Note: the PDK is modified. The flow below ran on IHP SG13G2 with a modified .lib file, in which the cells' delays, pin capacitances and power were randomly rescaled. The results are therefore not those of the original IHP SG13G2. The other PDK files (.lef, .gds, wire RC) are unchanged.

### src/rtl/reg_lock_scbd_if.sv
// Issue/writeback/status bundle between decode and the register lock scoreboard.
// The scoreboard takes the slave modport; the decode side takes the master modport.
interface reg_lock_scbd_if #(
  parameter int unsigned NR = 64,
  parameter int unsigned NI = 2,
  parameter int unsigned NW = 2
);
  localparam int unsigned RW = $clog2(NR);
  localparam int unsigned CW = $clog2(NR + 1);

  logic [NI-1:0]          issue_valid_i;
  logic [NI-1:0]          issue_jump_i;
  logic [NI-1:0][RW-1:0]  issue_rd_i;
  logic [NI-1:0][NR-1:0]  issue_req_i;
  logic [NI-1:0]          issue_gnt_o;
  logic [NW-1:0]          wb_valid_i;
  logic [NW-1:0][RW-1:0]  wb_rd_i;
  logic                   flush_done_i;
  logic [NR-1:0]          locks_o;
  logic [CW-1:0]          lock_cnt_o;
  logic                   in_jump_o;
  logic                   wb_err_o;

  modport master (
    output issue_valid_i, issue_jump_i, issue_rd_i, issue_req_i,
    output wb_valid_i, wb_rd_i, flush_done_i,
    input  issue_gnt_o, locks_o, lock_cnt_o, in_jump_o, wb_err_o
  );

  modport slave (
    input  issue_valid_i, issue_jump_i, issue_rd_i, issue_req_i,
    input  wb_valid_i, wb_rd_i, flush_done_i,
    output issue_gnt_o, locks_o, lock_cnt_o, in_jump_o, wb_err_o
  );
endinterface

### src/rtl/reg_lock_scbd.sv
// Register lock scoreboard: in-order multi-issue grant against an internal lock bitmap,
// with writeback bypass, intra-bundle hazard checks and a jump/flush lock-all state.
module reg_lock_scbd #(
  parameter int unsigned NR           = 64,
  parameter int unsigned NI           = 2,
  parameter int unsigned NW           = 2,
  parameter bit          R0_HARDWIRED = 1'b1
) (
  input  logic            clk_i,
  input  logic            arst_i,
  reg_lock_scbd_if.slave  bus
);
  localparam int unsigned RW = $clog2(NR);
  localparam int unsigned CW = $clog2(NR + 1);

  typedef enum logic [0:0] {StRun, StJump} state_e;

  state_e        state_q, state_d;
  logic [NR-1:0] locks_q, locks_d;
  logic          wb_err_q, wb_err_d;

  logic [NR-1:0] keep_mask;
  logic [NR-1:0] wb_mask;
  logic [NR-1:0] eff_locks;
  logic [NR-1:0] bundle_rd;
  logic [NR-1:0] need;
  logic [NI-1:0] gnt;
  logic          run;
  logic          open;
  logic          jump_gnt;
  logic          wb_hit_free;
  logic [CW-1:0] cnt;

  function automatic logic [NR-1:0] onehot(input logic [RW-1:0] idx);
    logic [NR-1:0] v;
    v      = '0;
    v[idx] = 1'b1;
    return v;
  endfunction

  always_comb begin
    keep_mask = '1;
    if (R0_HARDWIRED) keep_mask[0] = 1'b0;
    run = (state_q == StRun);

    // Writebacks only matter in RUN; in JUMP everything stays locked until flush.
    wb_mask     = '0;
    wb_hit_free = 1'b0;
    if (run) begin
      for (int unsigned w = 0; w < NW; w++) begin
        if (bus.wb_valid_i[w]) begin
          wb_mask = wb_mask | onehot(bus.wb_rd_i[w]);
          if (keep_mask[bus.wb_rd_i[w]] && !locks_q[bus.wb_rd_i[w]]) wb_hit_free = 1'b1;
        end
      end
    end
    wb_mask   = wb_mask & keep_mask;
    eff_locks = locks_q & ~wb_mask;

    // In-order grant: the first stall or granted jump closes the bundle.
    bundle_rd = '0;
    gnt       = '0;
    jump_gnt  = 1'b0;
    need      = '0;
    open      = run & ~arst_i;
    for (int unsigned k = 0; k < NI; k++) begin
      need = (bus.issue_req_i[k] | onehot(bus.issue_rd_i[k])) & keep_mask;
      if (open && bus.issue_valid_i[k] && ((need & (eff_locks | bundle_rd)) == '0)) begin
        gnt[k]    = 1'b1;
        bundle_rd = bundle_rd | onehot(bus.issue_rd_i[k]);
        if (bus.issue_jump_i[k]) begin
          jump_gnt = 1'b1;
          open     = 1'b0;
        end
      end else begin
        open = 1'b0;
      end
    end

    state_d  = state_q;
    locks_d  = locks_q;
    wb_err_d = wb_err_q | wb_hit_free;
    unique case (state_q)
      StRun: begin
        if (jump_gnt) begin
          locks_d = keep_mask;
          state_d = StJump;
        end else begin
          locks_d = eff_locks | (bundle_rd & keep_mask);
        end
      end
      StJump: begin
        if (bus.flush_done_i) begin
          locks_d = '0;
          state_d = StRun;
        end
      end
    endcase

    cnt = '0;
    for (int unsigned i = 0; i < NR; i++) cnt = cnt + CW'(locks_q[i]);
  end

  always_ff @(posedge clk_i or posedge arst_i) begin
    if (arst_i) begin
      state_q  <= StRun;
      locks_q  <= '0;
      wb_err_q <= 1'b0;
    end else begin
      state_q  <= state_d;
      locks_q  <= locks_d;
      wb_err_q <= wb_err_d;
    end
  end

  assign bus.issue_gnt_o = gnt;
  assign bus.locks_o     = locks_q;
  assign bus.lock_cnt_o  = cnt;
  assign bus.in_jump_o   = (state_q == StJump);
  assign bus.wb_err_o    = wb_err_q;
endmodule
### src/flat_wrapper.sv
// flat-port wrapper written by rule: the top's interface ports become plain ports
module reg_lock_scbd_flat 
#(
  parameter int unsigned NR           = 64,
  parameter int unsigned NI           = 2,
  parameter int unsigned NW           = 2,
  parameter bit          R0_HARDWIRED = 1'b1
)
  (clk_i, arst_i, bus_issue_valid_i, bus_issue_jump_i, bus_issue_rd_i, bus_issue_req_i, bus_wb_valid_i, bus_wb_rd_i, bus_flush_done_i, bus_issue_gnt_o, bus_locks_o, bus_lock_cnt_o, bus_in_jump_o, bus_wb_err_o);
  reg_lock_scbd_if #(.NR(NR), .NI(NI), .NW(NW)) bus_i ();
  input  logic clk_i;
  input  logic arst_i;
  input wire logic [$bits(bus_i.issue_valid_i)-1:0] bus_issue_valid_i;
  input wire logic [$bits(bus_i.issue_jump_i)-1:0] bus_issue_jump_i;
  input wire logic [$bits(bus_i.issue_rd_i)-1:0] bus_issue_rd_i;
  input wire logic [$bits(bus_i.issue_req_i)-1:0] bus_issue_req_i;
  input wire logic [$bits(bus_i.wb_valid_i)-1:0] bus_wb_valid_i;
  input wire logic [$bits(bus_i.wb_rd_i)-1:0] bus_wb_rd_i;
  input wire logic [$bits(bus_i.flush_done_i)-1:0] bus_flush_done_i;
  output wire logic [$bits(bus_i.issue_gnt_o)-1:0] bus_issue_gnt_o;
  output wire logic [$bits(bus_i.locks_o)-1:0] bus_locks_o;
  output wire logic [$bits(bus_i.lock_cnt_o)-1:0] bus_lock_cnt_o;
  output wire logic [$bits(bus_i.in_jump_o)-1:0] bus_in_jump_o;
  output wire logic [$bits(bus_i.wb_err_o)-1:0] bus_wb_err_o;
  assign bus_i.issue_valid_i = bus_issue_valid_i;
  assign bus_i.issue_jump_i = bus_issue_jump_i;
  assign bus_i.issue_rd_i = bus_issue_rd_i;
  assign bus_i.issue_req_i = bus_issue_req_i;
  assign bus_i.wb_valid_i = bus_wb_valid_i;
  assign bus_i.wb_rd_i = bus_wb_rd_i;
  assign bus_i.flush_done_i = bus_flush_done_i;
  assign bus_issue_gnt_o = bus_i.issue_gnt_o;
  assign bus_locks_o = bus_i.locks_o;
  assign bus_lock_cnt_o = bus_i.lock_cnt_o;
  assign bus_in_jump_o = bus_i.in_jump_o;
  assign bus_wb_err_o = bus_i.wb_err_o;
  reg_lock_scbd #(.NR(NR), .NI(NI), .NW(NW), .R0_HARDWIRED(R0_HARDWIRED)) u_core (.clk_i(clk_i), .arst_i(arst_i), .bus(bus_i));
endmodule
### config.mk
export PLATFORM = ihp-sg13g2
export DESIGN_NAME = reg_lock_scbd_flat
export DESIGN_NICKNAME = d
export VERILOG_FILES = /design/src/rtl/reg_lock_scbd_if.sv /design/src/rtl/reg_lock_scbd.sv /design/src/flat_wrapper.sv
export SDC_FILE = /design/constraint.sdc
export NUM_CORES = 1
export LEC_CHECK = 0
export BUFFER_PORTS_ARGS = -buffer_cell sg13g2_buf_2
export CAP_MARGIN = 30
export CORE_ASPECT_RATIO = 0.5
export CORE_MARGIN = 22
export CORE_UTILIZATION = 28
export CTS_BUF_LIST = sg13g2_buf_8
export DETAILED_ROUTE_END_ITERATION = 12
export LIB_FILES = /design/modified/sg13g2_stdcell_typ_1p20V_25C.lib
export PLACE_DENSITY_LB_ADDON = 0.15
export SLEW_MARGIN = 20
export SYNTH_ARGS = -nofsm -noshare
export SYNTH_HDL_FRONTEND = slang
export SYNTH_SLANG_ARGS = --single-unit
### constraint.sdc
create_clock -name clk_i -period 8.7 [get_ports clk_i]
set_input_delay 2.61 -clock clk_i [delete_from_list [all_inputs] [get_ports clk_i]]
set_output_delay 2.61 -clock clk_i [all_outputs]
set_load 0.03 [all_outputs]
### ihp-sg13g2_excerpts/config.mk
# Excerpt of ihp-sg13g2/config.mk
# A value set with ?= is a default, which the design's own settings replace.
export DONT_USE_CELLS += \
sg13g2_lgcp_1 \
sg13g2_sighold \
sg13g2_slgcp_1 \
sg13g2_dfrbp_2
export CORE_MARGIN ?= 17.5
export PLACE_DENSITY ?= 0.65
export MIN_ROUTING_LAYER    ?= Metal2
export MAX_ROUTING_LAYER    ?= Metal5
### ihp-sg13g2_excerpts/tech.lef
# Excerpt of ihp-sg13g2/lef/sg13g2_tech.lef
LAYER Metal1
  TYPE ROUTING ;
  DIRECTION HORIZONTAL ;
  PITCH 0.42 ;
  WIDTH 0.16 ;
END Metal1
LAYER Metal2
  TYPE ROUTING ;
  DIRECTION VERTICAL ;
  PITCH 0.48 ;
  WIDTH 0.20 ;
END Metal2
LAYER Metal3
  TYPE ROUTING ;
  DIRECTION HORIZONTAL ;
  PITCH 0.42 ;
  WIDTH 0.20 ;
END Metal3
LAYER Metal4
  TYPE ROUTING ;
  DIRECTION VERTICAL ;
  PITCH 0.48 ;
  WIDTH 0.20 ;
END Metal4
LAYER Metal5
  TYPE ROUTING ;
  DIRECTION HORIZONTAL ;
  PITCH 0.42 ;
  WIDTH 0.20 ;
END Metal5
# Excerpt of ihp-sg13g2/lef/sg13g2_stdcell.lef
SITE CoreSite
  CLASS CORE ;
  SIZE 0.48 BY 3.78 ;
END CoreSite
### ihp-sg13g2_excerpts/setRC.tcl
# Excerpt of ihp-sg13g2/setRC.tcl
# Resistance in kohm and capacitance in pF, per um of wire. Final timing uses extracted values instead.
set_layer_rc -layer Metal2 -resistance 2.53519E-03 -capacitance 1.69121E-04
set_layer_rc -layer Metal3 -resistance 1.54329E-03 -capacitance 1.82832E-04
set_layer_rc -layer Metal4 -resistance 6.31424E-04 -capacitance 1.66454E-04
set_layer_rc -layer Metal5 -resistance 6.84051E-04 -capacitance 8.57431E-05
set_wire_rc -signal -resistance 2.07259E-03 -capacitance 1.73072E-04
set_wire_rc -clock -resistance 2.48603E-03 -capacitance 1.44812E-04
### ihp-sg13g2_excerpts/modified/cells.lib
/* modified .lib: these are not the original PDK's values */
/* An excerpt, not the whole library; the values are the modified ones that the flow read. Cells:
   for some kinds of gate, the type with the most instances after synthesis of run 1. It also covers
   part of the worst setup path after layout of run 1. Some of that path's arcs have their delay
   table, with only the index points near the path's slews and loads. Of an arc's conditions, only
   those that set its delay on the path are kept. Further tables are examples, with their first few
   index points only. Other cells, attributes and tables are omitted. */
/* /design/modified/sg13g2_stdcell_typ_1p20V_25C.lib (modified) */
library (sg13g2_stdcell_typ_1p20V_25C) {
  delay_model : table_lookup;
  capacitive_load_unit (1,pf);
  leakage_power_unit : "1pW";
  time_unit : "1ns";
  voltage_unit : "1V";
  nom_voltage : 1.2;
  power_lut_template (POWER_7x7ds1) {
    variable_1 : input_transition_time;
    variable_2 : total_output_net_capacitance;
  }
  lu_table_template (TIMING_DELAY_7x7ds1) {
    variable_1 : input_net_transition;
    variable_2 : total_output_net_capacitance;
  }
  power_lut_template (passive_POWER_7x1ds1) {
    variable_1 : input_transition_time;
  }
  cell (sg13g2_a21oi_1) {
    area : 9.072;
    cell_leakage_power : 212.927;
    pin (Y) {
      direction : "output";
      function : "!((A1*A2)+B1)";
      internal_power () {
        related_pin : "B1";
        rise_power (POWER_7x7ds1) {
          index_1 ("0.0186, 0.0966");
          index_2 ("0.001, 0.0234, 0.039");
          values ( \
            "0.00211659, 0.00253889, 0.00249994", \
            "0.00206049, 0.00230401, 0.00234934" \
          );
        }
      }
    }
    pin (A1) {
      direction : "input";
      capacitance : 0.00265225;
      rise_capacitance : 0.00262761;
      fall_capacitance : 0.00267689;
    }
    pin (A2) {
      direction : "input";
      capacitance : 0.00268355;
      rise_capacitance : 0.00272432;
      fall_capacitance : 0.00264278;
    }
    pin (B1) {
      direction : "input";
      capacitance : 0.0025329;
      rise_capacitance : 0.00259494;
      fall_capacitance : 0.00247086;
    }
  }
  cell (sg13g2_a22oi_1) {
    area : 10.8486;
    pin (Y) {
      direction : "output";
      function : "!((A1*A2)+(B1*B2))";
      timing () {
        related_pin : "A1";
        timing_sense : negative_unate;
        timing_type : combinational;
        when : "(A2 * B1)";
        cell_rise (TIMING_DELAY_7x7ds1) {
          index_1 ("0.0186, 0.0966");
          index_2 ("0.001, 0.0234, 0.039");
          values ( \
            "0.0443417, 0.152151, 0.226108", \
            "0.067263, 0.179462, 0.253724" \
          );
        }
      }
    }
    pin (A1) {
      direction : "input";
      capacitance : 0.00273118;
      rise_capacitance : 0.0027109;
      fall_capacitance : 0.00275145;
    }
    pin (A2) {
      direction : "input";
      capacitance : 0.00272421;
      rise_capacitance : 0.00276941;
      fall_capacitance : 0.00267901;
    }
    pin (B1) {
      direction : "input";
      capacitance : 0.00267333;
      rise_capacitance : 0.00279404;
      fall_capacitance : 0.00255262;
    }
    pin (B2) {
      direction : "input";
      capacitance : 0.00265354;
      rise_capacitance : 0.00270934;
      fall_capacitance : 0.00259776;
    }
  }
  cell (sg13g2_and2_1) {
    area : 9.072;
    cell_leakage_power : 229.809;
    pin (X) {
      direction : "output";
      function : "(A*B)";
      timing () {
        related_pin : "A";
        timing_sense : positive_unate;
        timing_type : combinational;
        cell_rise (TIMING_DELAY_7x7ds1) {
          index_1 ("0.0186, 0.0966, 0.174");
          index_2 ("0.001, 0.0234");
          values ( \
            "0.0543639, 0.110767", \
            "0.0807595, 0.137961", \
            "0.098081, 0.15596" \
          );
        }
      }
    }
    pin (A) {
      direction : "input";
      capacitance : 0.0022883;
      rise_capacitance : 0.00228993;
      fall_capacitance : 0.00228667;
    }
    pin (B) {
      direction : "input";
      capacitance : 0.00228251;
      rise_capacitance : 0.00233055;
      fall_capacitance : 0.00223447;
    }
  }
  cell (sg13g2_buf_1) {
    area : 7.2576;
    cell_leakage_power : 166.579;
    pin (X) {
      direction : "output";
      function : "A";
    }
    pin (A) {
      direction : "input";
      capacitance : 0.00158437;
      rise_capacitance : 0.00160491;
      fall_capacitance : 0.00156383;
    }
  }
  cell (sg13g2_buf_2) {
    area : 9.072;
    pin (X) {
      direction : "output";
      function : "A";
      timing () {
        related_pin : "A";
        timing_sense : positive_unate;
        timing_type : combinational;
        cell_fall (TIMING_DELAY_7x7ds1) {
          index_1 ("0.0186, 0.0966");
          index_2 ("0.001, 0.0468, 0.078");
          values ( \
            "0.0641001, 0.128696, 0.165591", \
            "0.102195, 0.168156, 0.205141" \
          );
        }
      }
    }
    pin (A) {
      direction : "input";
      capacitance : 0.00183348;
      rise_capacitance : 0.0018641;
      fall_capacitance : 0.00180286;
    }
  }
  cell (sg13g2_dfrbpq_1) {
    area : 48.9888;
    cell_leakage_power : 944.455;
    pin (Q) {
      direction : "output";
      function : "IQ";
      timing () {
        related_pin : "CLK";
        timing_sense : non_unate;
        timing_type : rising_edge;
        cell_rise (TIMING_DELAY_7x7ds1) {
          index_1 ("0.0186, 0.0966, 0.174");
          index_2 ("0.001, 0.0234");
          values ( \
            "0.10004, 0.141796", \
            "0.124085, 0.166209", \
            "0.140513, 0.18256" \
          );
        }
      }
    }
    pin (CLK) {
      direction : "input";
      capacitance : 0.00235423;
      rise_capacitance : 0.00252395;
      fall_capacitance : 0.00215622;
      internal_power () {
        rise_power (passive_POWER_7x1ds1) {
          index_1 ("0.0186, 0.0966");
          values ( \
            "0.00872697, 0.0084218" \
          );
        }
      }
    }
    pin (D) {
      direction : "input";
      capacitance : 0.00120668;
      rise_capacitance : 0.0011981;
      fall_capacitance : 0.00121526;
    }
    pin (RESET_B) {
      direction : "input";
      capacitance : 0.00432366;
      rise_capacitance : 0.0043321;
      fall_capacitance : 0.00431662;
    }
    ff (IQ,IQN) {
      clear : "RESET_B'";
      clocked_on : "CLK";
      next_state : "D";
    }
  }
  cell (sg13g2_inv_1) {
    area : 5.4432;
    cell_leakage_power : 69.3035;
    pin (Y) {
      direction : "output";
      function : "!(A)";
    }
    pin (A) {
      direction : "input";
      capacitance : 0.00240866;
      rise_capacitance : 0.00245213;
      fall_capacitance : 0.0023652;
    }
  }
  cell (sg13g2_inv_2) {
    area : 7.2576;
    pin (Y) {
      direction : "output";
      function : "!(A)";
      timing () {
        related_pin : "A";
        timing_sense : negative_unate;
        timing_type : combinational;
        cell_fall (TIMING_DELAY_7x7ds1) {
          index_1 ("0.174, 0.3294, 0.6408");
          index_2 ("0.001, 0.0468");
          values ( \
            "0.0300735, 0.105833", \
            "0.037753, 0.141313", \
            "0.0481575, 0.193746" \
          );
        }
      }
    }
    pin (A) {
      direction : "input";
      capacitance : 0.0047669;
      rise_capacitance : 0.00485218;
      fall_capacitance : 0.00468161;
    }
  }
  cell (sg13g2_mux2_1) {
    area : 18.144;
    cell_leakage_power : 463.117;
    pin (X) {
      direction : "output";
      function : "(!S*A0)+(S*A1)";
      timing () {
        related_pin : "A0";
        timing_sense : positive_unate;
        timing_type : combinational;
        cell_rise (TIMING_DELAY_7x7ds1) {
          index_1 ("0.0186, 0.0966, 0.174");
          index_2 ("0.001, 0.0234, 0.039");
          values ( \
            "0.0474351, 0.0898365, 0.116489", \
            "0.068758, 0.111359, 0.138069", \
            "0.083268, 0.126405, 0.153201" \
          );
        }
      }
    }
    pin (A0) {
      direction : "input";
      capacitance : 0.00269713;
      rise_capacitance : 0.00273832;
      fall_capacitance : 0.00265594;
    }
    pin (A1) {
      direction : "input";
      capacitance : 0.00279807;
      rise_capacitance : 0.00283909;
      fall_capacitance : 0.00275705;
    }
    pin (S) {
      direction : "input";
      capacitance : 0.0048988;
      rise_capacitance : 0.00494369;
      fall_capacitance : 0.00485391;
    }
  }
  cell (sg13g2_nand2_1) {
    area : 7.2576;
    cell_leakage_power : 115.369;
    pin (Y) {
      direction : "output";
      function : "!(A*B)";
    }
    pin (A) {
      direction : "input";
      capacitance : 0.00291479;
      rise_capacitance : 0.00295692;
      fall_capacitance : 0.00287266;
    }
    pin (B) {
      direction : "input";
      capacitance : 0.0030079;
      rise_capacitance : 0.00312699;
      fall_capacitance : 0.0028888;
    }
  }
  cell (sg13g2_nand4_1) {
    area : 10.8864;
    pin (Y) {
      direction : "output";
      function : "!(A*B*C*D)";
      timing () {
        related_pin : "B";
        timing_sense : negative_unate;
        timing_type : combinational;
        cell_fall (TIMING_DELAY_7x7ds1) {
          index_1 ("0.0186, 0.0966, 0.174");
          index_2 ("0.001, 0.0234");
          values ( \
            "0.0569786, 0.199358", \
            "0.0776836, 0.22498", \
            "0.0924288, 0.249276" \
          );
        }
      }
    }
    pin (A) {
      direction : "input";
      capacitance : 0.00289974;
      rise_capacitance : 0.00293149;
      fall_capacitance : 0.00286798;
    }
    pin (B) {
      direction : "input";
      capacitance : 0.00304044;
      rise_capacitance : 0.00313805;
      fall_capacitance : 0.00294283;
    }
    pin (C) {
      direction : "input";
      capacitance : 0.00305936;
      rise_capacitance : 0.0031698;
      fall_capacitance : 0.00294892;
    }
    pin (D) {
      direction : "input";
      capacitance : 0.00302933;
      rise_capacitance : 0.00315248;
      fall_capacitance : 0.00290619;
    }
  }
  cell (sg13g2_nor2_1) {
    area : 7.2576;
    cell_leakage_power : 124.385;
    pin (Y) {
      direction : "output";
      function : "!(A+B)";
    }
    pin (A) {
      direction : "input";
      capacitance : 0.00288865;
      rise_capacitance : 0.00286157;
      fall_capacitance : 0.00291572;
    }
    pin (B) {
      direction : "input";
      capacitance : 0.00277311;
      rise_capacitance : 0.00284313;
      fall_capacitance : 0.00270307;
    }
  }
  cell (sg13g2_nor4_1) {
    area : 10.8864;
    pin (Y) {
      direction : "output";
      function : "!(A+B+C+D)";
      timing () {
        related_pin : "A";
        timing_sense : negative_unate;
        timing_type : combinational;
        cell_fall (TIMING_DELAY_7x7ds1) {
          index_1 ("0.0186, 0.0966");
          index_2 ("0.001, 0.0234, 0.039");
          values ( \
            "0.0182735, 0.0521989, 0.0742859", \
            "0.0396601, 0.0818778, 0.104978" \
          );
        }
      }
    }
    pin (A) {
      direction : "input";
      capacitance : 0.00283741;
      rise_capacitance : 0.00280478;
      fall_capacitance : 0.00287004;
    }
    pin (B) {
      direction : "input";
      capacitance : 0.00285285;
      rise_capacitance : 0.00284418;
      fall_capacitance : 0.00286151;
    }
    pin (C) {
      direction : "input";
      capacitance : 0.00282371;
      rise_capacitance : 0.00283686;
      fall_capacitance : 0.00281056;
    }
    pin (D) {
      direction : "input";
      capacitance : 0.00269096;
      rise_capacitance : 0.00277824;
      fall_capacitance : 0.00260369;
    }
  }
  cell (sg13g2_o21ai_1) {
    area : 9.072;
    cell_leakage_power : 216.554;
    pin (Y) {
      direction : "output";
      function : "!((A1+A2)*B1)";
      timing () {
        related_pin : "A2";
        timing_sense : negative_unate;
        timing_type : combinational;
        cell_fall (TIMING_DELAY_7x7ds1) {
          index_1 ("0.0186, 0.0966");
          index_2 ("0.001, 0.0234");
          values ( \
            "0.0220205, 0.0748569", \
            "0.0350367, 0.094495" \
          );
        }
      }
      internal_power () {
        related_pin : "B1";
        rise_power (POWER_7x7ds1) {
          index_1 ("0.0186, 0.0966");
          index_2 ("0.001, 0.0234, 0.039");
          values ( \
            "0.00107021, 0.00139475, 0.00138993", \
            "0.000973288, 0.00124559, 0.00127022" \
          );
        }
      }
    }
    pin (A1) {
      direction : "input";
      capacitance : 0.00256238;
      rise_capacitance : 0.00263278;
      fall_capacitance : 0.00249198;
    }
    pin (A2) {
      direction : "input";
      capacitance : 0.00253886;
      rise_capacitance : 0.00268093;
      fall_capacitance : 0.00239678;
    }
    pin (B1) {
      direction : "input";
      capacitance : 0.00243932;
      rise_capacitance : 0.00250771;
      fall_capacitance : 0.00237093;
    }
  }
  cell (sg13g2_or2_1) {
    area : 9.072;
    cell_leakage_power : 167.747;
    pin (X) {
      direction : "output";
      function : "(A+B)";
    }
    pin (A) {
      direction : "input";
      capacitance : 0.00180219;
      rise_capacitance : 0.00179529;
      fall_capacitance : 0.00180908;
    }
    pin (B) {
      direction : "input";
      capacitance : 0.0016769;
      rise_capacitance : 0.00171474;
      fall_capacitance : 0.00163905;
    }
  }
  cell (sg13g2_or4_1) {
    area : 14.5152;
    pin (X) {
      direction : "output";
      function : "(A+B+C+D)";
      timing () {
        related_pin : "B";
        timing_sense : positive_unate;
        timing_type : combinational;
        cell_fall (TIMING_DELAY_7x7ds1) {
          index_1 ("0.0186, 0.0966, 0.174, 0.3294");
          index_2 ("0.001, 0.0234");
          values ( \
            "0.197644, 0.292401", \
            "0.226558, 0.321486", \
            "0.248146, 0.343739", \
            "0.281642, 0.380445" \
          );
        }
      }
    }
    pin (A) {
      direction : "input";
      capacitance : 0.00188913;
      rise_capacitance : 0.00189874;
      fall_capacitance : 0.00187952;
    }
    pin (B) {
      direction : "input";
      capacitance : 0.00182292;
      rise_capacitance : 0.00184854;
      fall_capacitance : 0.0017973;
    }
    pin (C) {
      direction : "input";
      capacitance : 0.001799;
      rise_capacitance : 0.00183622;
      fall_capacitance : 0.0017618;
    }
    pin (D) {
      direction : "input";
      capacitance : 0.00173907;
      rise_capacitance : 0.0018152;
      fall_capacitance : 0.00166295;
    }
  }
  cell (sg13g2_tielo) {
    area : 7.2576;
    cell_leakage_power : 64.7898;
    pin (L_LO) {
      direction : "output";
      function : "0";
    }
  }
  cell (sg13g2_xnor2_1) {
    area : 14.5152;
    cell_leakage_power : 340.842;
    pin (Y) {
      direction : "output";
      function : "!(A^B)";
      timing () {
        related_pin : "A";
        timing_sense : non_unate;
        timing_type : combinational;
        cell_rise (TIMING_DELAY_7x7ds1) {
          index_1 ("0.0186, 0.0966");
          index_2 ("0.001, 0.0234");
          values ( \
            "0.0446048, 0.15286", \
            "0.067189, 0.179238" \
          );
        }
      }
    }
    pin (A) {
      direction : "input";
      capacitance : 0.00427256;
      rise_capacitance : 0.00429778;
      fall_capacitance : 0.00424734;
    }
    pin (B) {
      direction : "input";
      capacitance : 0.00386712;
      rise_capacitance : 0.0038833;
      fall_capacitance : 0.00385093;
    }
  }
}
# results with the modified .lib
# --- Word-level counts from Yosys, hierarchy flattened ---
# Memory sizes are Yosys's and may differ from the RTL's.
# Index checks and enable logic that the tools add are counted.
word_totals:
  romBits: 128
  mem_count: 2
  reg_bits: 66
  word_cells: 144
classes:
  muxes: 39
  bitwise_logic: 14
  n_eq_ne: 1
  reduce_logical: 14
  n_addsub: 63
  n_lt_le_gt_ge: 8
mem_list:
  columns: ["memory", "words", "word_bits", "read_ports", "rd_ports_with_merged_regs", "wr", "line", "text"]
  rows:
  - ["(name not given)", 64, 1, 1, 0, 0, "reg_lock_scbd.sv:53", "if (keep_mask[bus.wb_rd_i[w]] && !locks_q[bus.wb_rd_i[w]]) wb_hit_free = 1'b1;"]
  - ["(name not given)", 64, 1, 1, 0, 0, "reg_lock_scbd.sv:53", null]
ops:
  columns: ["cell", "count"]
  rows:
  - ["64-bit 2-to-1 mux", 8]
  - ["7-bit by 1-bit adder with 7-bit output", 62]
  - ["64-bit OR", 6]
  - ["64-bit bitwise AND", 3]
  - ["64-bit zero test", 2]
  - ["64-bit one-hot mux with 2 select lines", 1]
  - ["64-bit NOT", 1]
  - ["6-bit by 7-bit < comparator with 1-bit output (second input constant)", 4]
  - ["1-bit demux with 6-bit select", 4]
  - ["6-bit by 1-bit >= comparator with 1-bit output (second input constant)", 4]
  - ["1-bit 2-to-1 mux", 23]
  - ["1-bit binary-select mux with 6-bit select", 2]
  - ["1-bit logical AND", 10]
  - ["1-bit by 1-bit adder with 2-bit output", 1]
  - ["1-bit zero test", 2]
  - ["2-bit inequality test (second input constant)", 1]
  - ["1-bit NOT", 2]
  - ["1-bit one-hot mux with 2 select lines", 1]
  - ["1-bit bitwise AND", 1]
  - ["1-bit OR", 1]

# --- Longest topological paths before layout ---
# Gate-level depths: netlist of run 1.
depth:
  ltp_word: 63
  ltp_mapped: 25
  ltp_nobuf: 17

# --- Worst setup path after synthesis of run 1 ---
# Ideal clock, no wire load.
synth_timing:
  path_kind: "in2out"
  startpoint: "input arst_i"
  endpoint: "output bus_issue_gnt_o[1]"
  required_time_ns: 6.090
  arrival_ns: 4.421
  path_slack_ns: 1.669
  path_stages: 15
  path_cell_list: "inv_1 > nand3_1 > a21oi_1 > nand4_1 > or4_1 > nor4_1 > buf_8 > and3_1 > buf_4 > and2_1 > a21o_1 > a22oi_1 > and4_1 > nand4_1 > nor4_1"
synth_via:
  elab_chain_len: 10
  elab_cells_between_ends: 13
synth_rtl:
  columns: ["item", "line", "text"]
  rows:
  - ["start: declaration", "flat_wrapper.sv:12", "input logic arst_i;"]
  - ["1-bit NOT *", "reg_lock_scbd.sv:65", "open = run & ~arst_i;"]
  - ["1-bit bitwise AND *", "reg_lock_scbd.sv:65", null]
  - ["1-bit logical AND (2 in a row)", "reg_lock_scbd.sv:68", "if (open && bus.issue_valid_i[k] && ((need & (eff_locks | bundle_rd)) == '0)) begin"]
  - ["64-bit 2-to-1 mux", "reg_lock_scbd.sv:68", null]
  - ["64-bit OR", "reg_lock_scbd.sv:68", null]
  - ["64-bit bitwise AND", "reg_lock_scbd.sv:68", null]
  - ["64-bit zero test", "reg_lock_scbd.sv:68", null]
  - ["1-bit logical AND *", "reg_lock_scbd.sv:68", null]
  - ["1-bit 2-to-1 mux *", "reg_lock_scbd.sv:68", null]
  - ["end: declaration", "flat_wrapper.sv:20", "output wire logic [$bits(bus_i.issue_gnt_o)-1:0] bus_issue_gnt_o;"]
# Every way passes the cells marked *; elsewhere a longest branch is shown, timed or not.

# --- Worst setup path after layout of run 1 ---
layout_timing:
  startpoint: "input bus_wb_rd_i[7]"
  endpoint: "output bus_issue_gnt_o[1]"
layout_via:
  elab_chain_len: 18
  elab_cells_between_ends: 21
layout_rtl:
  columns: ["item", "line", "text"]
  rows:
  - ["start: declaration", "flat_wrapper.sv:18", "input wire logic [$bits(bus_i.wb_rd_i)-1:0] bus_wb_rd_i;"]
  - ["6-bit by 7-bit < comparator with 1-bit output (not written as such) / 6-bit by 1-bit >= comparator with 1-bit output (equally long branches)", "reg_lock_scbd.sv:37", "v[idx] = 1'b1;"]
  - ["1-bit logical AND (not written as such)", "reg_lock_scbd.sv:37", null]
  - ["1-bit 2-to-1 mux (not written as such)", "reg_lock_scbd.sv:37", null]
  - ["1-bit demux with 6-bit select *", "reg_lock_scbd.sv:37", null]
  - ["64-bit OR *", "reg_lock_scbd.sv:52", "wb_mask = wb_mask | onehot(bus.wb_rd_i[w]);"]
  - ["64-bit 2-to-1 mux *", "reg_lock_scbd.sv:51", "if (bus.wb_valid_i[w]) begin"]
  - ["64-bit 2-to-1 mux *", "reg_lock_scbd.sv:49", "if (run) begin"]
  - ["64-bit NOT *", "reg_lock_scbd.sv:58", "eff_locks = locks_q & ~wb_mask;"]
  - ["(+2 left out)", null, null]
  - ["64-bit zero test", "reg_lock_scbd.sv:68", null]
  - ["1-bit logical AND", "reg_lock_scbd.sv:68", null]
  - ["64-bit 2-to-1 mux", "reg_lock_scbd.sv:68", null]
  - ["64-bit OR", "reg_lock_scbd.sv:68", null]
  - ["64-bit bitwise AND", "reg_lock_scbd.sv:68", null]
  - ["64-bit zero test", "reg_lock_scbd.sv:68", null]
  - ["1-bit logical AND *", "reg_lock_scbd.sv:68", null]
  - ["1-bit 2-to-1 mux *", "reg_lock_scbd.sv:68", null]
# Marked as above.

# --- Use of the excerpt's cells after synthesis of run 1 ---
synth_cells_by_type:
  columns: ["cell", "count", "total_area_um2"]
  rows:
  - ["nand2_1", 188, 1364.4]
  - ["a21oi_1", 184, 1669.2]
  - ["o21ai_1", 182, 1651.1]
  - ["a22oi_1", 130, 1410.3]
  - ["buf_1", 128, 929.0]
  - ["inv_1", 104, 566.1]
  - ["buf_2", 86, 780.2]
  - ["xnor2_1", 85, 1233.8]
  - ["nor2_1", 78, 566.1]
  - ["and2_1", 76, 689.5]
  - ["nand4_1", 67, 729.4]
  - ["dfrbpq_1", 65, 3184.3]
  - ["nor4_1", 37, 402.8]
  - ["or2_1", 20, 181.4]
  - ["mux2_1", 17, 308.4]
  - ["or4_1", 7, 101.6]
  - ["inv_2", 2, 14.5]
  - ["tielo", 1, 7.3]
  - ["types not in the excerpt (23)", 521, 6983.6]
  - ["all cells", 1978, 22773.1]

# --- Worst setup path after layout of run 1, arc by arc ---
# With extracted wires. A load is pins plus wire; the timer also models wire resistance, so a delay can differ from the table's value at that load.
layout_path_start:
  path_kind: "in2out"
  input_arrival_ns: 2.6100
layout_arcs:
  columns: ["cell", "arc", "edge_in_out", "input_wire_delay_ns", "in_slew_ns", "load_pF", "cell_delay_ns"]
  rows:
  - ["buf_2", "A->X", "fall->fall", 0.0001, 0.0002, 0.0202, 0.0819]
  - ["buf_1", "A->X", "fall->fall", 0.0003, 0.0444, 0.0408, 0.1655]
  - ["or2_1", "A->X", "fall->fall", 0.0006, 0.1378, 0.0296, 0.2328]
  - ["buf_1", "A->X", "fall->fall", 0.0007, 0.1134, 0.0476, 0.2100]
  - ["nor3_1", "C->Y", "fall->rise", 0.0016, 0.1600, 0.0039, 0.0755]
  - ["o21ai_1", "A2->Y", "rise->fall", 0.0000, 0.0728, 0.0195, 0.0783]
  - ["a22oi_1", "A1->Y", "fall->rise", 0.0005, 0.0755, 0.0151, 0.1308]
  - ["nand4_1", "B->Y", "rise->fall", 0.0003, 0.1332, 0.0087, 0.1365]
  - ["or4_1", "B->X", "fall->fall", 0.0001, 0.1084, 0.0179, 0.3014]
  - ["nor4_1", "B->Y", "fall->rise", 0.0004, 0.1004, 0.0468, 0.4215]
  - ["inv_2", "A->Y", "rise->fall", 0.0007, 0.5014, 0.0382, 0.1455]
  - ["nor2_1", "B->Y", "fall->rise", 0.0008, 0.1229, 0.0586, 0.2588]
  - ["a21o_1", "A2->X", "rise->rise", 0.0008, 0.3026, 0.0161, 0.1819]
  - ["a22oi_1", "A1->Y", "rise->fall", 0.0004, 0.0659, 0.0192, 0.1196]
  - ["nand4_1", "C->Y", "fall->rise", 0.0006, 0.1156, 0.0029, 0.0607]
  - ["or4_1", "A->X", "rise->rise", 0.0000, 0.0416, 0.0110, 0.1213]
  - ["nor4_1", "A->Y", "rise->fall", 0.0001, 0.0611, 0.0035, 0.0342]
  - ["buf_2", "A->X", "fall->fall", 0.0000, 0.0239, 0.0430, 0.1249]
layout_capture:
  arrival_ns: 5.5008
  required_time_ns: 6.0900
  path_slack_ns: 0.5892

# results with the modified .lib
==> results of run 1 <==
==> stage by stage <==
stage	hold WS [ps]	area [um^2]	worst slack (ps)
floorplan	235.5	22790	1669
global placement	181.8	22790	775.9
finish	189.0	23280	589.2
CTS	191.6	23280	777.3
detailed placement	184.0	22790	785.9
global route	196.8	23280	482.2
==> worst max-delay path, delay by kind of cell <==
kind / cells / cell delay, ps
buf+inv: 5 / 730
simple gates: 9 / 1640
compound gates: 4 / 510
==> placed cells by master, fill, tap and decap left out, types with 63 or more instances in the layout <==
cell and instances:
a21o_1 108, a21oi_1 184, a22oi_1 130, and2_1 76
buf_1 203, buf_2 231, dfrbpq_1 65, inv_1 119
nand2_1 188, nand3_1 63, nand4_1 67, nor2_1 78
nor3_1 71, o21ai_1 182, xnor2_1 85
==> sequential cells by signal (all words and copies together), names as in the netlist <==
| name | cells |
|---|---|
| u_core.bus.wb_err_o | 1 |
| u_core.bus.in_jump_o | 1 |
| u_core.bus.locks_o | 63 |
==> final timing paths <==
path | startpoint | endpoint
setup / recovery | bus_wb_rd_i[7] | bus_issue_gnt_o[1]
max in group asynchronous | arst_i | u_core.bus.locks_o[34]
hold reg to reg | u_core.bus.wb_err_o | u_core.bus.wb_err_o
min in group asynchronous | arst_i | u_core.bus.locks_o[24]
setup reg to reg | u_core.bus.in_jump_o | u_core.bus.locks_o[13]
hold / removal | u_core.bus.wb_err_o | u_core.bus.wb_err_o
==> cell families (layout without fill, tap and decap cells) <==
group | count (synthesis) | in the layout | share of synthesized area, %
multiplexers | 31 | 31 | 3.537
other | 1 | 2 | 0.03187
flip-flops | 65 | 65 | 13.98
AO/OA/AOI/OAI | 627 | 627 | 28.26
AND/OR/NAND/NOR | 733 | 733 | 29.26
buffers and inverters | 416 | 573 | 18.23
XOR/XNOR | 105 | 105 | 6.693
==> routing by layer <==
| layer | global-route usage (%) | share of wire (%) | up-vias |
|---|---|---|---|
| Metal5 | 0.3422 | 1.3 | - |
| Metal2 | 26.42 | 45 | 7630 |
| Metal3 | 19.95 | 47 | 931 |
| Metal1 | - | - | 7220 |
| Metal4 | 0.5721 | 7.2 | 80 |
==> area by class of cell <==
type | instances | share of cell area [%]
multi-input combinational | 1496 | 66.31
clock inverter | 15 | 0.3508
inverter | 107 | 2.541
tie | 2 | 0.06236
clock buffer | 17 | 1.723
sequential | 65 | 13.68
timing repair buffer | 434 | 15.33
==> results.json, run 1 <==
{
  "cts_max_level": 4,
  "cts_tree": "built",
  "drive_above_1_share_pct": 12.17,
  "num_vias": 15861,
  "setup_viol": 0,
  "finalNetCount": 2284,
  "synth-seq-cells": 65,
  "wl_um": 102400,
  "yosysMostFrequentCell": "nand2_1",
  "drtIter0Drc": 1741,
  "grt_usage_pct": 11.66,
  "area_growth_pct": 2.190,
  "fanout_violations": 1,
  "end_kind": "primary output",
  "r2r_cells": 22,
  "drc": 0,
  "rrSetupSlack_ps": 4590,
  "ys_seq_area_share_pct": 13.98,
  "syn_inst": 1978,
  "multi_input_area_um2": 15440,
  "regArea_um2": 3184,
  "synth_top_area_share_pct": 13.98,
  "antenna_cells": 0,
  "dr.pass1.iters": 5,
  "ys_types": 41,
  "holdPathStages": 1,
  "max_freq_mhz": 123.3,
  "start_util_pct": 28.20,
  "cts.sinks": 65,
  "clk_latency_ps": 230,
  "avgSynthCellArea_um2": 11.52,
  "vias_per_cell": 7.426,
  "clk_pin_slew_ps": 40,
  "wl_per_cell_um": 47.94,
  "die_w_um": 447.4,
  "fin_worst_skew_ps": 9.813,
  "period_share_pct": 93.23,
  "wl_metal2_um": 45850,
  "grt_antenna_before_repair": 0,
  "wl_metal4_um": 7330,
  "numPortBuffers": 231,
  "finalHoldViolCount": 0,
  "io_pins": 236,
  "dr_wl_metal3_um": 47950,
  "cp_data_required_time_ps": 6090,
  "final_util_pct": 28.82,
  "clock_path_buffers": 2,
  "yosysTopAreaCell": "dfrbpq_1",
  "nFillCells": 5833,
  "setup_tns_ps": 0,
  "crit_path_max_incr_delay_ps": 420,
  "status": "finished, violations left",
  "fp.dieArea_um2": 109900,
  "ctsResizeCount": 0,
  "synthTopCellsByCount": "188 x nand2_1, 184 x a21oi_1, 182 x o21ai_1, 130 x a22oi_1, 128 x buf_1",
  "rsz0062_at_grt": "false",
  "worst_pin_slew_ps": 532.2,
  "post-cts-setup-buffer-count": 0,
  "grt_pass1_wl_um": 138700,
  "crit_path_cell_trace": "buf_2 -> buf_1 -> or2_1 -> buf_1 -> nor3_1 -> o21ai_1 -> a22oi_1 -> nand4_1 -> or4_1 -> nor4_1 -> inv_2 -> nor2_1 -> a21o_1 -> a22oi_1 -> nand4_1 -> or4_1 -> nor4_1 -> buf_2",
  "tap_cells": 0,
  "placed_cells": 2104,
  "synthTopCellsByArea": "dfrbpq_1 14%, a21oi_1 7.3%, o21ai_1 7.3%, a22oi_1 6.2%, a21o_1 6.0%",
  "path_max_fanout": 8,
  "crit_slowest_cell": "nor4_1",
  "grt_overflow": 0,
  "yosys_warnings": 1,
  "critPathKind": "primary input to primary output",
  "arrival_ps": 5500,
  "violations": "fanout limit",
  "grt_max_degree": 17,
  "min_period_ps": 8111,
  "ys.flop_type": "dfrbpq_1",
  "maxSlewViolCount": 0,
  "grt_pass1_vias": 15099,
  "gp_congestion": 0.5706,
  "die_y_um": 245.7,
  "dp_hpwl_um": 86740,
  "core_um2": 80780,
  "syn_area_um2": 22780,
  "hp-class": "register to register",
  "startpoint_type": "primary input",
  "cts_hold_buf": 0,
  "cts_buffers": 17,
  "relSlewSlack_pct": 78.78,
  "drv_cap": 0,
  "stdcell_count": 2136,
  "num_rows": 53,
  "cts-root-buf": "buf_8",
  "ant_nets": 0
}
Power of run 1 is left out: the tool's default activity adds up to more than one toggle a clock period on the data nets, which glitch-free logic cannot reach.
==> inputs of run 2 (changes only) <==
- BUFFER_PORTS_ARGS: -buffer_cell sg13g2_buf_2 -> -buffer_cell sg13g2_buf_4
# results with the modified .lib
==> results.json, run 2 (same netlist as run 1, synthesis figures left out) <==
{
  "setup_viol": 0,
  "path_max_fanout": 8,
  "num_vias": 15661,
  "grt_usage_pct": 11.76,
  "holdPathStages": 2,
  "cts_tree": "built",
  "cts-root-buf": "buf_8",
  "post-cts-setup-buffer-count": 0,
  "period_share_pct": 92.26,
  "relSlewSlack_pct": 78.55,
  "multi_input_area_um2": 15440,
  "worst_hold_startpoint": "u_core.bus.locks_o[24]",
  "wl_um": 103500,
  "drv_cap": 0,
  "grt_max_degree": 17,
  "min_period_ps": 8027,
  "drive_above_1_share_pct": 12.17,
  "antenna_cells": 0,
  "grt_pass1_vias": 14974,
  "ant_nets": 0,
  "tap_cells": 0,
  "grt_antenna_before_repair": 0,
  "min_to": "u_core.bus.locks_o[24]",
  "worst_pin_slew_ps": 537.7,
  "crit_path_max_incr_delay_ps": 380,
  "arrival_ps": 5420,
  "core_um2": 80780,
  "gp_congestion": 0.5819,
  "setup_tns_ps": 0,
  "hp-class": "register to register",
  "final_common_cell": "buf_4",
  "drtIter0Drc": 1733,
  "die_w_um": 447.4,
  "numPortBuffers": 231,
  "critPathKind": "primary input to primary output",
  "rrSetupSlack_ps": 4930,
  "violations": "fanout limit",
  "clock_path_buffers": 2,
  "cts_hold_buf": 0,
  "die_y_um": 245.7,
  "crit_slowest_cell": "nor4_1",
  "fanout_violations": 1,
  "fp.dieArea_um2": 109900,
  "num_rows": 53,
  "dr.pass1.iters": 5,
  "area_growth_pct": 7.711,
  "ctsResizeCount": 0,
  "drc": 0,
  "clk_pin_slew_ps": 30,
  "dp_hpwl_um": 87940,
  "final_cell_mix": "231 x buf_4, 203 x buf_1, 188 x nand2_1, 184 x a21oi_1, 182 x o21ai_1",
  "cts_buffers": 17,
  "cts.sinks": 65,
  "end_kind": "primary output",
  "clk_latency_ps": 230,
  "rsz0062_at_grt": "false",
  "finalHoldViolCount": 0,
  "cp_common_cell": "buf_1",
  "crit_path_cell_trace": "buf_4 -> buf_1 -> nand3b_1 -> buf_1 -> nor3_1 -> o21ai_1 -> a22oi_1 -> nand4_1 -> or4_1 -> nor4_1 -> buf_1 -> nand2_1 -> o21ai_1 -> a22oi_1 -> nand4_1 -> or4_1 -> nor4_1 -> buf_4",
  "grt_pass1_wl_um": 139200,
  "cp_data_required_time_ps": 6090,
  "regArea_um2": 3184,
  "vias_per_cell": 7.332,
  "status": "finished, violations left",
  "maxSlewViolCount": 0,
  "max_freq_mhz": 124.6,
  "fin_worst_skew_ps": 6.782,
  "r2r_cells": 21,
  "cts_max_level": 4,
  "r2r_start": "u_core.bus.in_jump_o",
  "finalNetCount": 2284,
  "startpoint_type": "primary input",
  "r2r-end": "u_core.bus.locks_o[18]",
  "io_pins": 236,
  "nFillCells": 5765,
  "wl_per_cell_um": 48.45,
  "largest_reg_flops": 63,
  "grt_overflow": 0,
  "start_util_pct": 28.20
}
run 2: cell types whose count changed in the layout (fill, tap and decap cells not counted):
cell | previous run | this run
buf_2 | 231 | 0
buf_4 | 0 | 231
run 2: metrics by stage:
step | instances | util, % | worst slack [ps] | hold slack, ps | area (um^2)
finish | 2136 | 30.37 | 673.4 | 221.5 | 24530
global route | 2136 | 30.37 | 515.8 | 230.0 | 24530
global placement | 2104 | 29.78 | 799.9 | 213.2 | 24050
CTS | 2136 | 30.37 | 778.0 | 220.0 | 24530
detailed placement | 2104 | 29.78 | 789.0 | 213.4 | 24050
floorplan | 1979 | - | 1669 | 235.5 | 22790
run 2: critical path, delay by kind of cell:
kind	cells	cell delay, ps
AO/OA/AOI/OAI	4	540
buffers and inverters	5	740
AND/OR/NAND/NOR	9	1520
run 2: final cells by class:
cell class	instances	area share, %
Clock inverter	15	0.3328
Multi-Input combinational cell	1496	62.91
Timing Repair Buffer	434	19.67
Tie cell	2	0.05916
Inverter	107	2.411
Sequential cell	65	12.98
Clock buffer	17	1.634
run 2: how the worst max path moves through the flow:
stage	from	end	slack, ps
floorplan	arst_i	bus_issue_gnt_o[1]	1670
global placement	bus_wb_rd_i[9]	bus_issue_gnt_o[1]	800
detailed placement	bus_wb_rd_i[9]	bus_issue_gnt_o[1]	790
CTS	bus_wb_rd_i[9]	bus_issue_gnt_o[1]	780
global route	bus_wb_rd_i[9]	bus_issue_gnt_o[1]	520
finish	bus_wb_rd_i[9]	bus_issue_gnt_o[1]	670
run 2: per-layer routing:
| metal | track usage [%] | vias to the layer above | routed length [um] |
|---|---|---|---|
| Metal5 | 0.7670 | - | 2495 |
| Metal4 | 0.5225 | 93 | 6782 |
| Metal3 | 20.07 | 901 | 47980 |
| Metal2 | 26.24 | 7435 | 46230 |
| Metal1 | - | 7232 | - |
Power of run 2 is left out for the same reason.
==> inputs of run 3 (changes only) <==
- CORE_UTILIZATION: 28 -> 45
# results with the modified .lib
==> results.json, run 3 (same netlist as run 1, synthesis figures left out) <==
{
  "fin_worst_skew_ps": 12.12,
  "num_vias": 15873,
  "clk_pin_slew_ps": 40,
  "finalHoldViolCount": 0,
  "core_um2": 49250,
  "io_pins": 236,
  "post-cts-setup-buffer-count": 0,
  "final_common_cell": "buf_4",
  "startpoint_type": "primary input",
  "path_max_fanout": 8,
  "clk_latency_ps": 230,
  "cp_data_required_time_ps": 6090,
  "grt_pass1_wl_um": 123900,
  "dr_wl_metal3_um": 40370,
  "finalNetCount": 2283,
  "drive_above_1_share_pct": 12.18,
  "hp-class": "register to register",
  "path_delay_family": "simple AND/OR/NAND/NOR gates",
  "fanout_violations": 1,
  "relSlewSlack_pct": 81.68,
  "cts-root-buf": "buf_8",
  "die_y_um": 203.1,
  "r2r_cells": 24,
  "path_depth": 20,
  "rrSetupSlack_ps": 4570,
  "wl_per_cell_um": 41.79,
  "grt_overflow": 0,
  "drc": 0,
  "ctsResizeCount": 0,
  "wl_um": 89230,
  "gp_congestion": 0.6843,
  "period_share_pct": 92.89,
  "violations": "fanout limit",
  "dp_hpwl_um": 76080,
  "stdcell_count": 2135,
  "wl_metal4_um": 8139,
  "num_rows": 41,
  "cts_max_level": 4,
  "final_util_pct": 49.80,
  "critPathKind": "primary input to primary output",
  "wl_metal2_um": 36540,
  "dr.pass1.iters": 6,
  "path_buf_inv": 7,
  "status": "finished, violations left",
  "die_w_um": 362.2,
  "cts.sinks": 65,
  "setup_tns_ps": 0,
  "grt_usage_pct": 15.30,
  "min_period_ps": 8081,
  "end_kind": "primary output",
  "maxSlewViolCount": 0,
  "top_layer_used": "Metal5",
  "area_growth_pct": 7.679,
  "start_util_pct": 46.25,
  "vias_per_cell": 7.435,
  "drtIter0Drc": 1887,
  "placed_cells": 2103,
  "tap_cells": 0,
  "grt_antenna_before_repair": 0,
  "crit_path_max_incr_delay_ps": 320,
  "grt_pass1_vias": 14999,
  "worst_pin_slew_ps": 459.4,
  "max_freq_mhz": 123.7,
  "fp.dieArea_um2": 73550,
  "clock_path_buffers": 2,
  "grt_max_degree": 17,
  "cts_tree": "built",
  "cts_hold_buf": 0,
  "antenna_cells": 0,
  "largest_reg_flops": 63,
  "ant_nets": 0,
  "setup_viol": 0,
  "cts_buffers": 17,
  "crit_slowest_cell": "nor4_1",
  "holdPathStages": 1,
  "rsz0062_at_grt": "false",
  "crit_path_cell_trace": "buf_4 -> buf_1 -> buf_1 -> nand2b_1 -> buf_1 -> nor4_1 -> o21ai_1 -> a22oi_1 -> nand4_1 -> or4_1 -> nor4_1 -> buf_1 -> inv_2 -> nor2_1 -> a21o_1 -> a22oi_1 -> nand4_1 -> or4_1 -> nor4_1 -> buf_4",
  "arrival_ps": 5470,
  "numPortBuffers": 231,
  "cp_common_cell": "buf_1",
  "drv_cap": 0,
  "final_cell_mix": "231 x buf_4, 202 x buf_1, 188 x nand2_1, 184 x a21oi_1, 182 x o21ai_1"
}
run 3: cell count changes in the layout (fill, tap and decap cells not counted), sizes merged:
cell and change:
buf -1
run 3: area by class of cell:
cell class	instances	area, um^2
Clock buffer	17	401.0
Clock inverter	15	81.65
Sequential cell	65	3184
Multi-Input combinational cell	1496	15440
Inverter	107	591.5
Tie cell	2	14.52
Fill cell	3195	24720
Timing Repair Buffer	433	4819
run 3: final timing paths:
check / from / end
setup reg to reg: u_core.bus.in_jump_o / u_core.bus.locks_o[13]
min in group asynchronous: arst_i / u_core.bus.locks_o[8]
hold reg to reg: u_core.bus.wb_err_o / u_core.bus.wb_err_o
max in group asynchronous: arst_i / u_core.bus.locks_o[41]
hold / removal: u_core.bus.wb_err_o / u_core.bus.wb_err_o
setup / recovery: bus_wb_rd_i[9] / bus_issue_gnt_o[1]
run 3: metal layers:
layer | track usage [%] | vias to the layer above
Metal5 | 2.074 | -
Metal4 | 1.209 | 194
Metal3 | 25.56 | 1189
Metal2 | 32.93 | 7273
Metal1 | - | 7217
run 3: per-stage QoR:
step | hold slack (ps) | area [um^2] | setup slack (ps)
4_1_cts | 203.0 | 24530 | 815.9
3_5_place_dp | 195.7 | 24040 | 825.6
2_1_floorplan | 235.5 | 22790 | 1669
6_report | 203.0 | 24530 | 618.8
3_3_place_gp | 191.1 | 24040 | 844.5
5_1_grt | 209.7 | 24530 | 571.1
Power of run 3 is left out for the same reason.
